--- config.mk ---
export PLATFORM = ihp-sg13g2
export DESIGN_NAME = regfile_wb_arbiter
export DESIGN_NICKNAME = d
export VERILOG_FILES = /design/src/rtl/regfile_wb_arbiter_pkg.sv /design/src/rtl/regfile_wb_arbiter_wb_fifo.sv /design/src/rtl/regfile_wb_arbiter.sv
export SDC_FILE = /design/constraint.sdc
export NUM_CORES = 1
export LEC_CHECK = 0
export BUFFER_PORTS_ARGS = -buffer_cell sg13g2_buf_2
export CORE_MARGIN = 20
export CORE_UTILIZATION = 55
export DETAILED_ROUTE_END_ITERATION = 10
export PLACE_DENSITY = 0.91
export SKIP_CTS_REPAIR_TIMING = 1
export SLEW_MARGIN = 20
export SYNTH_ARGS = -nofsm -noshare
export SYNTH_HDL_FRONTEND = slang
export SYNTH_SLANG_ARGS = --single-unit
--- constraint.sdc ---
create_clock -name I_clk -period 1.47 [get_ports I_clk]
set_input_delay 0.3675 -clock I_clk [delete_from_list [all_inputs] [get_ports I_clk]]
set_output_delay 0.3675 -clock I_clk [all_outputs]
set_load 0.05 [all_outputs]
--- src/rtl/regfile_wb_arbiter_pkg.sv ---
// Shared widths and requester ids for the register-file writeback arbiter.
package regfile_wb_arbiter_pkg;
  localparam int DEF_XLEN    = 32;
  localparam int DEF_RADDR_W = 4;
  localparam logic REQ_ALU   = 1'b0;
  localparam logic REQ_LSU   = 1'b1;
endpackage

--- src/rtl/regfile_wb_arbiter_wb_fifo.sv ---
// Elastic circular-buffer FIFO for one writeback requester.
// With REGFILE_WB_PENDING_EN defined, also exposes per-entry rd and valid bits.
module wb_fifo #(
  parameter int DEPTH = 2,
  parameter int W     = 36
`ifdef REGFILE_WB_PENDING_EN
  , parameter int RD_W = 4
`endif
) (
  input  logic         i_clk,
  input  logic         i_rst_n,
  input  logic         i_push,
  input  logic         i_pop,
  input  logic [W-1:0] i_din,
  output logic [W-1:0] o_dout,
  output logic         o_full,
  output logic         o_empty
`ifdef REGFILE_WB_PENDING_EN
  , output logic [DEPTH-1:0][RD_W-1:0] o_ent_rd
  , output logic [DEPTH-1:0]           o_ent_vld
`endif
);
  localparam int PTR_W = $clog2(DEPTH);

  logic [DEPTH-1:0][W-1:0] r_mem;
  logic [PTR_W-1:0]        r_wptr, r_rptr;
  logic [PTR_W:0]          r_cnt;
  logic                    w_push, w_pop;

  assign o_full  = (r_cnt == (PTR_W+1)'(DEPTH));
  assign o_empty = (r_cnt == '0);
  assign o_dout  = r_mem[r_rptr];
  assign w_push  = i_push && !o_full;
  assign w_pop   = i_pop && !o_empty;

  always_ff @(posedge i_clk or negedge i_rst_n) begin
    if (!i_rst_n) begin
      r_wptr <= '0;
      r_rptr <= '0;
      r_cnt  <= '0;
    end else begin
      if (w_push) r_wptr <= r_wptr + PTR_W'(1);
      if (w_pop)  r_rptr <= r_rptr + PTR_W'(1);
      if (w_push && !w_pop)      r_cnt <= r_cnt + (PTR_W+1)'(1);
      else if (w_pop && !w_push) r_cnt <= r_cnt - (PTR_W+1)'(1);
    end
  end

  always_ff @(posedge i_clk) begin
    if (w_push) r_mem[r_wptr] <= i_din;
  end

`ifdef REGFILE_WB_PENDING_EN
  // Slot i is live when its distance from the read pointer is below the count.
  always_comb begin
    o_ent_rd  = '0;
    o_ent_vld = '0;
    for (int i = 0; i < DEPTH; i++) begin
      o_ent_rd[i]  = r_mem[i][W-1 -: RD_W];
      o_ent_vld[i] = ({1'b0, PTR_W'(i) - r_rptr}) < r_cnt;
    end
  end
`endif
endmodule

--- src/rtl/regfile_wb_arbiter.sv ---
// Round-robin share of the register-file write port between ALU (0) and LSU (1).
// Optional REGFILE_WB_PENDING_EN adds O_pending, the per-register in-flight write mask.
module regfile_wb_arbiter
  import regfile_wb_arbiter_pkg::*;
#(
  parameter int DEPTH   = 2,
  parameter int XLEN    = DEF_XLEN,
  parameter int RADDR_W = DEF_RADDR_W
) (
  input  logic               I_clk,
  input  logic               I_rst_n,
  input  logic               I_req0_valid,
  output logic               O_req0_ready,
  input  logic [RADDR_W-1:0] I_req0_rd,
  input  logic [XLEN-1:0]    I_req0_data,
  input  logic               I_req1_valid,
  output logic               O_req1_ready,
  input  logic [RADDR_W-1:0] I_req1_rd,
  input  logic [XLEN-1:0]    I_req1_data,
  input  logic               I_hold,
  output logic               O_regwen,
  output logic [RADDR_W-1:0] O_rd,
  output logic [XLEN-1:0]    O_data,
`ifdef REGFILE_WB_PENDING_EN
  output logic [15:0]        O_pending,
`endif
  output logic               O_idle
);
  localparam int W = RADDR_W + XLEN;

  logic [1:0]         w_push, w_pop, w_full, w_empty;
  logic [1:0][W-1:0]  w_din, w_dout;
  logic               w_gnt1;
  logic               r_regwen, r_last;
  logic [RADDR_W-1:0] r_rd;
  logic [XLEN-1:0]    r_data;
`ifdef REGFILE_WB_PENDING_EN
  logic [1:0][DEPTH-1:0][RADDR_W-1:0] w_ent_rd;
  logic [1:0][DEPTH-1:0]              w_ent_vld;
  logic [15:0]                        w_pend;
`endif

  assign w_din[0] = {I_req0_rd, I_req0_data};
  assign w_din[1] = {I_req1_rd, I_req1_data};
  // Writes to x0 complete the handshake but never occupy a slot.
  assign w_push[0] = I_req0_valid && !w_full[0] && (I_req0_rd != '0);
  assign w_push[1] = I_req1_valid && !w_full[1] && (I_req1_rd != '0);
  assign O_req0_ready = ~w_full[0];
  assign O_req1_ready = ~w_full[1];

  for (genvar g = 0; g < 2; g++) begin : g_fifo
    wb_fifo #(
      .DEPTH (DEPTH),
      .W     (W)
`ifdef REGFILE_WB_PENDING_EN
      , .RD_W(RADDR_W)
`endif
    ) u_fifo (
      .i_clk   (I_clk),
      .i_rst_n (I_rst_n),
      .i_push  (w_push[g]),
      .i_pop   (w_pop[g]),
      .i_din   (w_din[g]),
      .o_dout  (w_dout[g]),
      .o_full  (w_full[g]),
      .o_empty (w_empty[g])
`ifdef REGFILE_WB_PENDING_EN
      , .o_ent_rd (w_ent_rd[g])
      , .o_ent_vld(w_ent_vld[g])
`endif
    );
  end

  // Requester 1 wins when it is the only one waiting, or when 0 was served last.
  assign w_gnt1   = !w_empty[1] && (w_empty[0] || r_last == REQ_ALU);
  assign w_pop[1] = !I_hold && w_gnt1;
  assign w_pop[0] = !I_hold && !w_empty[0] && !w_gnt1;

  always_ff @(posedge I_clk or negedge I_rst_n) begin
    if (!I_rst_n) begin
      r_regwen <= 1'b0;
      r_rd     <= '0;
      r_data   <= '0;
      r_last   <= REQ_LSU;
    end else begin
      r_regwen <= |w_pop;
      if (|w_pop) begin
        {r_rd, r_data} <= w_pop[1] ? w_dout[1] : w_dout[0];
        r_last         <= w_pop[1] ? REQ_LSU : REQ_ALU;
      end
    end
  end

  assign O_regwen = r_regwen;
  assign O_rd     = r_rd;
  assign O_data   = r_data;
  assign O_idle   = ~r_regwen && w_empty[0] && w_empty[1];

`ifdef REGFILE_WB_PENDING_EN
  always_comb begin
    w_pend = '0;
    for (int r = 0; r < 2; r++)
      for (int i = 0; i < DEPTH; i++)
        if (w_ent_vld[r][i]) w_pend[w_ent_rd[r][i]] = 1'b1;
    if (r_regwen) w_pend[r_rd] = 1'b1;
    w_pend[0] = 1'b0;
  end
  assign O_pending = w_pend;
`endif
endmodule

==> results of run 1 <==
## area by class of cell
cell class	instances	area (µm²)
clock buffer	49	1500
fill	1061	7850
sequential	190	9310
multi-input combinational	339	5760
clock inverter	2	10.9
tie	144	1050
inverter	3	16.3
timing repair buffer	182	1900
## flip-flops by register name, summed over array words and instances (netlist names)
register,cells
g_fifo.u_fifo.r_cnt,4
r_last,1
O_regwen,1
g_fifo.u_fifo.r_rptr,2
g_fifo.u_fifo.r_mem,144
g_fifo.u_fifo.r_wptr,2
O_rd,4
O_data,32
## how the worst min path moves through the flow
stage	from	to	slack (ps)	cells after the start
2_1_floorplan	g_fifo[0].u_fifo.r_wptr$_DFFE_PN0P_	g_fifo[0].u_fifo.r_wptr$_DFFE_PN0P_	290	2
3_3_place_gp	g_fifo[0].u_fifo.r_wptr$_DFFE_PN0P_	g_fifo[0].u_fifo.r_wptr$_DFFE_PN0P_	300	2
3_5_place_dp	g_fifo[1].u_fifo.r_mem[32]$_DFFE_PP_	g_fifo[1].u_fifo.r_mem[32]$_DFFE_PP_	310	1
4_1_cts	I_req0_data[15]	g_fifo[0].u_fifo.r_mem[15]$_DFFE_PP_	170	2
5_1_grt	I_req0_data[18]	g_fifo[0].u_fifo.r_mem[54]$_DFFE_PP_	140	2
6_report	I_req1_data[8]	g_fifo[1].u_fifo.r_mem[8]$_DFFE_PP_	190	2
## layer usage
layer / track usage [%] / part of all wire [%] / vias up
Metal5: 0 / 0 / -
Metal2: 22.1 / 54 / 2419
Metal4: 0.161 / 2.1 / 0
Metal1: - / - / 2742
Metal3: 14.2 / 44 / 87
## stage by stage
step	instances	instance area (µm²)	setup TNS, ps
3_3_place_gp	858	18000	0
4_1_cts	909	19500	0
2_1_floorplan	709	16700	0
6_report	909	19500	0
5_1_grt	909	19500	-18.0
3_5_place_dp	858	18000	0
## cell usage after synthesis
| master | count | area (µm²) |
|---|---|---|
| mux2_1 | 288 | 5230 |
| dfrbpq_1 | 190 | 9310 |
| buf_8 | 17 | 401 |
| buf_1 | 6 | 43.5 |
| o21ai_1 | 6 | 54.4 |
| nand2_1 | 5 | 36.3 |
| nand3_1 | 5 | 45.4 |
| buf_2 | 4 | 36.3 |
| buf_4 | 4 | 58.1 |
| nand2b_1 | 4 | 36.3 |
| nor2_1 | 4 | 29.0 |
| nor2b_1 | 4 | 36.3 |
| a21o_1 | 3 | 38.1 |
| a21oi_1 | 3 | 27.2 |
| inv_1 | 3 | 16.3 |
| and2_1 | 2 | 18.1 |
| buf_16 | 2 | 90.7 |
| nand3b_1 | 2 | 25.4 |
| nor3_1 | 2 | 18.1 |
| or2_1 | 2 | 18.1 |
| a21oi_2 | 1 | 14.5 |
| a22oi_1 | 1 | 10.8 |
| nand2_2 | 1 | 10.9 |
| nand4_1 | 1 | 10.9 |
| nor3_2 | 1 | 16.3 |
| nor4_2 | 1 | 21.8 |
| or4_1 | 1 | 14.5 |
| tiehi | 1 | 7.26 |
| xnor2_1 | 1 | 14.5 |
| xor2_1 | 1 | 14.5 |
## cells by family (layout without fill, tap and decap cells)
logic type / Yosys count / after routing
AOI/OAI and AO/OA: 14 / 14
xor gates and xnor gates: 2 / 2
buffers and inverters: 36 / 236
DFF: 190 / 190
muxes: 288 / 288
other: 1 / 144
and+or+nand+nor: 35 / 35
## power breakdown
part           switching [mW]  internal (mW)
clock network            1.59           3.23
logic                    3.03           4.10
registers                1.01           10.6
==> results.yml, run 1 <==
detailed_routing:
  metal3WireLength_um: 12700
  drc: 0
  ant_nets: 0
  wirelength_metal2_um: 15600
  drt_wl_total_um: 28900
  avgRoutedWirePerCell_um: 31.8
  via_per_inst: 5.77
  drtPass1Iterations: 4
  initialDrtViolationCount: 183
  route.metal4.wl_um: 616
  via_count: 5248
global_routing:
  antenna_found_initial: 0
  overflow: 0
  grt_pass1_wl_um: 43900
  grt_max_degree: 17
  grt_pass1_vias: 5841
  grt_use_total_pct: 8.90
timing:
  hold_viol: 0
  min_period_ps: 1420
  finClkSkew_ps: 18.9
  worst-slew-pin-transition_ps: 252
  fmax_mhz: 704
  finalSetupViolations: 0
  post-route-period-util_pct: 96.6
  fin_ws_ps: 49.8
  whs_ps: 187
  final_max_slew_viol_count: 0
  maxSlewHeadroom_pct: 90.0
  fanout_violations: 1
final_layout:
  final_core_util_pct: 71.4
  fin_nets: 986
  areaGrowthSynthToFinish_pct: 24.5
  drive_gt1_share_pct: 23.7
  diodes: 0
  final_common_cell: "mux2_1"
  mostFrequentLayoutCells: "mux2_1 (288), dfrbpq_1 (190), tiehi (144)"
clock_tree:
  cts_tree: "built"
  htree_num_levels: 5
  clk_pin_slew_ps: 30
  clockBufferDepth: 3
  root_buffer: "buf_8"
  clkLatencyLatePin_ps: 380
  numCtsBuffers: 49
  cts.sinks: 190
synthesis:
  synth_compound_area_share_pct: 0.924
  postSynthAreaPerCell_um2: 27.7
  synth_cell_types: 30
  synth_comb_area_leader: "multiplexers"
  synth_xor_area_share_pct: 0.185
  synth_area_um2: 15700
  yosysWarningCount: 1
  synth_mux_area_share_pct: 33.3
  ys_ff_latch: 190
  yosys.area_share.simple_pct: 2.15
  ys_seq_area_share_pct: 59.3
  synth_cells: 566
floorplan:
  pin_count: 117
  core-area_um2: 27400
  die_h_um: 209
  die_x_um: 209
  initial_utilization_pct: 57.3
  n_tap_cell: 0
  row_count: 43
  dieArea_um2: 43700
place:
  portBuffers: 116
  gp_congestion: 0.555
  hpwl_um: 20800
  pre_cts_ws_ps: 9.38
status:
  violations: "max-fanout violations"
  status: "finished with violations"
run:
  max_cap_viol_count: 0
worst_setup_path:
  cp_top_family: "simple AND/OR/NAND/NOR gates"
  required_ps: 1100
  cp-end-kind: "primary output"
  cp_slowest_cell: "dfrbpq_1"
  critical_path_arrival_ps: 1050
  crit_fanout: 6
  crit_cells: 3
  cp_slowest_stage_delay_ps: 220
  start_kind: "flop"
  reg2reg_to: "O_data[24]$_DFFE_PN0P_"
  reg2reg_depth: 6
  r2r_setup_slack_ps: 160
  r2r_start: "g_fifo[0].u_fifo.r_cnt[0]$_DFFE_PN0P_"
  crit_path_start: "g_fifo[1].u_fifo.r_cnt[0]$_DFFE_PN0P_"
  endpoint: "O_idle"
  crit_chain: "or2_2 -> nor3_2 -> buf_8"
  crit_type: "reg2out"
  critical_path_buf_inv_count: 1
pwr:
  power_leakage_nw: 670
  power_density_nw_per_um2: 1210
  vdd.ir_drop.worst_mv: 12.5
  p_total_mw: 23.6
min_path:
  hold_path_class: "in2reg"
Note: power is estimated with default switching activity, not from simulation.
==> run 2, diff against run 1 <==
CAP_MARGIN = 10   (was unset)
MAX_ROUTING_LAYER = Metal4   (was unset)
PLACE_DENSITY = 0.9   (was 0.91)
SYNTH_HIERARCHICAL = 1   (was unset)
==> run 2 against run 1 <==
Against the previous run:
- the run still ends with max-fanout violations unresolved
- fmax is 0.12% lower
- global-route usage grew 3.1 points
- synthesized cell count is 23% higher
- flip-flop and latch count is the same
- sequential power hardly changed
- utilization decreased by 3.0 points
- register-to-register slack worse by 40 ps
- critical endpoint unchanged
- sequential share of layout area is 1.3 points lower
==> results.yml, run 2 <==
synthesis:
  synth_mux_area_share_pct: 23.9
  synth_top_area_share_pct: 56.4
  postSynthAreaPerCell_um2: 23.6
  synth_cells: 698
  synth_compound_area_share_pct: 6.62
  netlist_top_cells_count: "mux2_1 (204), dfrbpq_1 (190), o21ai_1 (76)"
  ys_seq_area_share_pct: 56.4
  synth_area_um2: 16500
  yosys_most_used_dff: "dfrbpq_1"
  yosysWarningCount: 5
  synth_cell_types: 30
  synth.most_common_cell: "mux2_1"
  synth_top_area_cell: "dfrbpq_1"
  synth_comb_area_leader: "multiplexers"
  synth_area_leaders: "dfrbpq_1 (56%), mux2_1 (22%), o21ai_1 (4.2%), buf_16 (3.3%), a21oi_1 (2.4%)"
  yosys.area_share.simple_pct: 5.83
  synth_xor_area_share_pct: 0.352
  ys_ff_latch: 190
detailed_routing:
  drt_wl_total_um: 29200
  drtPass1Iterations: 4
  initialDrtViolationCount: 253
  avgRoutedWirePerCell_um: 27.6
  ant_nets: 0
  drc: 0
  via_count: 5857
  via_per_inst: 5.53
clock_tree:
  root_buffer: "buf_8"
  cts_tree: "built"
  htree_num_levels: 5
  numCtsBuffers: 49
  cts.sinks: 190
  clockBufferDepth: 3
  clk_pin_slew_ps: 30
  clkLatencyLatePin_ps: 370
worst_setup_path:
  r2r_start: "g_fifo[1].u_fifo/r_cnt[0]$_DFFE_PN0P_"
  crit_type: "reg2out"
  critical_path_arrival_ps: 1050
  cp-end-kind: "primary output"
  required_ps: 1100
  r2r_setup_slack_ps: 120
  start_kind: "flop"
  reg2reg_to: "g_fifo[1].u_fifo/r_mem[25]$_DFFE_PP_"
  crit_fanout: 7
  reg2reg_depth: 8
pwr:
  power_density_nw_per_um2: 1190
  vdd.ir_drop.worst_mv: 10.9
  power_leakage_nw: 753
final_layout:
  final_cells: 1060
  drive_gt1_share_pct: 22.3
  largest_register_ffs: 144
  fin_nets: 1137
  final_common_cell: "mux2_1"
  mostFrequentLayoutCells: "mux2_1 (204), dfrbpq_1 (186), tiehi (144)"
  num-fill-cells: 1261
  design_area_um2: 20100
  diodes: 0
  largest-register: "g_fifo.u_fifo/r_mem"
  areaGrowthSynthToFinish_pct: 21.9
global_routing:
  grt_pass1_vias: 6512
  grt_use_total_pct: 12.0
  grt_max_degree: 17
  metal3_usage_pct: 13.1
  grt_use_metal4_pct: 0.128
  antenna_found_initial: 0
  grt_pass1_wl_um: 44900
  overflow: 0
  busiest_layer: "Metal2"
  use_metal2_pct: 22.5
min_path:
  hp-start: "I_req0_data[18]"
  hold_end: "g_fifo[0].u_fifo/r_mem[18]$_DFFE_PP_"
  hold_path_class: "in2reg"
  hold_path_depth: 2
status:
  violations: "max-fanout violations"
  status: "finished with violations"
floorplan:
  row_count: 45
  n_tap_cell: 0
  dieArea_um2: 45400
  core-area_um2: 29400
  pin_count: 117
  initial_utilization_pct: 56.1
  die_h_um: 213
  die_x_um: 213
timing:
  min_period_ps: 1420
  final_max_slew_viol_count: 0
  worst-slew-pin-transition_ps: 244
  finClkSkew_ps: 4.44
  hold_viol: 0
  maxSlewHeadroom_pct: 90.3
  post-route-period-util_pct: 96.7
  finalSetupViolations: 0
  fanout_violations: 1
  fmax_mhz: 703
place:
  dp_cells: 1010
  place_area_um2: 18500
  gp_congestion: 0.652
  hpwl_um: 23300
  portBuffers: 116
run:
  max_cap_viol_count: 0
[run 2: cell type report]
cell class | count | area [µm²] | area share [%]
multi-input cells | 450 | 6070 | 30.2
inverters | 9 | 65.3 | 0.325
clock inverters | 2 | 10.9 | 0.0542
tie cells | 144 | 1050 | 5.20
clock buffers | 49 | 1500 | 7.48
flip-flops and latches | 190 | 9320 | 46.3
repair buffers | 216 | 2080 | 10.4
[run 2: metrics by stage]
stage / hold WS [ps] / util [%] / setup TNS, ps / power [mW] / setup WS [ps]
after floorplan: 280 / - / 0 / 17.4 / 135
after global placement: 270 / 63.0 / 0 / 18.8 / 30.9
after detailed placement: 277 / 63.0 / -24.5 / 19.2 / -5.86
after CTS: 155 / 68.2 / -186 / 24.0 / -185
after global routing: 165 / 68.4 / -17.5 / 25.0 / -17.5
final: 194 / 68.4 / 0 / 24.0 / 48.1
[run 2: cells by family (layout without fill, tap and decap cells)]
logic type	after synthesis	count (layout)
muxes	216	216
AOI/OAI and AO/OA	120	120
other	2	144
buffers and inverters	56	276
xor gates and xnor gates	4	4
and+or+nand+nor	110	110
DFF	190	190
[run 2: metal layers]
layer	wire, µm	vias to the layer above	part of all wire [%]
Metal4	485	0	1.7
Metal1	-	3188	-
Metal5	0	-	0
Metal2	16500	2606	56
Metal3	12300	63	42
[run 2: power breakdown]
| group | total, mW | internal [mW] | switching [mW] |
|---|---|---|---|
| registers | 11.6 | 10.6 | 1.01 |
| logic | 7.57 | 4.00 | 3.57 |
| clock network | 4.79 | 3.23 | 1.56 |
| total | 24.0 | 17.8 | 6.14 |
[run 2: critical path, stage by stage, from the launching register on]
cell,delay [ps]
dfrbpq_2,220
nor2_2,110
buf_8,110
nand2_2,70
nor2_2,80
buf_8,100
[run 2: how the worst max path moves through the flow]
stage / startpoint / end / cells past startpoint
5_1_grt: g_fifo[1].u_fifo/r_cnt[1]$_DFFE_PN0P_ / O_idle / 5
3_5_place_dp: I_req1_rd[3] / g_fifo[1].u_fifo/r_mem[51]$_DFFE_PP_ / 7
2_1_floorplan: I_req1_valid / g_fifo[1].u_fifo/r_mem[10]$_DFFE_PP_ / 7
3_3_place_gp: I_req1_rd[3] / g_fifo[1].u_fifo/r_mem[55]$_DFFE_PP_ / 7
6_report: g_fifo[1].u_fifo/r_cnt[1]$_DFFE_PN0P_ / O_idle / 5
4_1_cts: g_fifo[1].u_fifo/r_cnt[1]$_DFFE_PN0P_ / O_idle / 5
==> run 3, diff against run 2 <==
CTS_BUF_LIST = sg13g2_buf_16   (was unset)
==> run 3 against run 2 <==
Against the previous run:
- the flow still finishes with violations (max-fanout violations)
- largest power group unchanged
- flip-flop and latch count unchanged
- critical endpoint unchanged
- highest routed layer unchanged
- final cell count up 0.19%
- via count up 0.22%
- design area up 3.6%
- largest cell class unchanged
- worst setup slack better by 35 ps
==> results.yml, run 3 (synthesis gave the netlist of run 2 again) <==
worst_setup_path:
  critical_path_arrival_ps: 1020
  required_ps: 1100
  crit_fanout: 7
  cp-end-kind: "primary output"
  start_kind: "flop"
  crit_type: "reg2out"
final_layout:
  diodes: 0
  largest_register_ffs: 144
  areaGrowthSynthToFinish_pct: 26.3
  mostFrequentLayoutCells: "mux2_1 (204), dfrbpq_1 (187), tiehi (144)"
  largest-register: "g_fifo.u_fifo/r_mem"
  drive_gt1_share_pct: 22.1
  num-fill-cells: 1202
  final_common_cell: "mux2_1"
  fin_nets: 1139
  final_cells: 1062
floorplan:
  row_count: 45
  initial_utilization_pct: 56.1
  n_tap_cell: 0
  dieArea_um2: 45400
  core-area_um2: 29400
  pin_count: 117
  die_x_um: 213
  die_h_um: 213
place:
  dp_cells: 1010
  pre_cts_ws_ps: -5.86
  hpwl_um: 23300
  gp_congestion: 0.652
  portBuffers: 116
timing:
  maxSlewHeadroom_pct: 90.2
  hold_viol: 0
  finClkSkew_ps: 5.34
  worst-slew-pin-transition_ps: 247
  fin_ws_ps: 83.1
  fanout_violations: 1
  post-route-period-util_pct: 94.3
  final_max_slew_viol_count: 0
  min_period_ps: 1390
  finalSetupViolations: 0
  whs_ps: 280
  fmax_mhz: 721
  rsz0062_at_grt: "false"
pwr:
  power_density_nw_per_um2: 1240
  vdd.ir_drop.worst_mv: 10.9
  power_leakage_nw: 731
  p_total_mw: 25.9
status:
  status: "finished with violations"
  violations: "max-fanout violations"
clock_tree:
  htree_num_levels: 5
  numCtsBuffers: 49
  clockBufferDepth: 3
  clk_pin_slew_ps: 20
  cts_tree: "built"
  clkLatencyLatePin_ps: 290
  root_buffer: "buf_16"
  cts.sinks: 190
detailed_routing:
  metal3WireLength_um: 12400
  avgRoutedWirePerCell_um: 28.2
  drt_wl_total_um: 30000
  via_per_inst: 5.53
  route.metal4.wl_um: 626
  wirelength_metal2_um: 16900
  initialDrtViolationCount: 228
  via_count: 5870
  drtPass1Iterations: 4
  ant_nets: 0
  drc: 0
run:
  max_cap_viol_count: 0
global_routing:
  grt_use_metal4_pct: 0
  use_metal2_pct: 23.8
  grt_max_degree: 17
  grt_pass1_wl_um: 45800
  antenna_found_initial: 0
  overflow: 0
  grt_use_total_pct: 12.3
  busiest_layer: "Metal2"
  grt_pass1_vias: 6536
  metal3_usage_pct: 13.0
min_path:
  hold_path_class: "in2reg"
[run 3: final timing paths]
path / startpoint / to / slack (ps) / cells past startpoint
min in group asynchronous: I_rst_n / O_regwen$_DFF_PN0_ / 330 / 1
max in group asynchronous: I_rst_n / O_data[27]$_DFFE_PN0P_ / 720 / 3
hold reg to reg: O_data[11]$_DFFE_PN0P_ / O_data[11]$_DFFE_PN0P_ / 290 / 2
hold / removal: I_req0_data[25] / g_fifo[0].u_fifo/r_mem[25]$_DFFE_PP_ / 280 / 2
setup reg to reg: g_fifo[1].u_fifo/r_cnt[0]$_DFFE_PN0P_ / g_fifo[1].u_fifo/r_mem[58]$_DFFE_PP_ / 130 / 7
setup / recovery: g_fifo[0].u_fifo/r_cnt[0]$_DFFE_PN0P_ / O_idle / 80 / 5
[run 3: per-stage QoR]
| step | area (µm²) | utilization, % | TNS [ps] |
|---|---|---|---|
| floorplan | 17500 | - | 0 |
| CTS | 20800 | 70.6 | -94.9 |
| finish | 20800 | 70.8 | 0 |
| global route | 20800 | 70.8 | 0 |
| global placement | 18500 | 63.0 | 0 |
| detailed placement | 18500 | 63.0 | -24.5 |
[run 3: worst max-delay path, cell delays in order, from the launching register on]
cell and delay (ps):
dfrbpq_1 230, nor2_2 100, buf_1 120, nand2_1 80, nor2_1 70, buf_4 140
[run 3: layout make-up]
cell class                 count  area (µm²)  area share (%)
clock buffer                  49        2220            10.7
clock inverter                 2        10.9          0.0523
inverter                       9        65.3           0.314
multi-input combinational    450        6070            29.2
sequential                   190        9310            44.7
tie                          144        1050            5.02
timing repair buffer         218        2090            10.0
[run 3: layer usage]
metal | share of wire, % | vias to the layer above
Metal1 | - | 3181
Metal2 | 56 | 2603
Metal3 | 42 | 86
Metal4 | 2.1 | 0
Metal5 | 0 | -
[run 3: where the power goes]
part           internal, mW  total [mW]  switching (mW)
sequential             10.6        11.6            1.03
clock                  4.83        6.67            1.84
combinational          3.99        7.60            3.62
total                  19.4        25.9            6.48
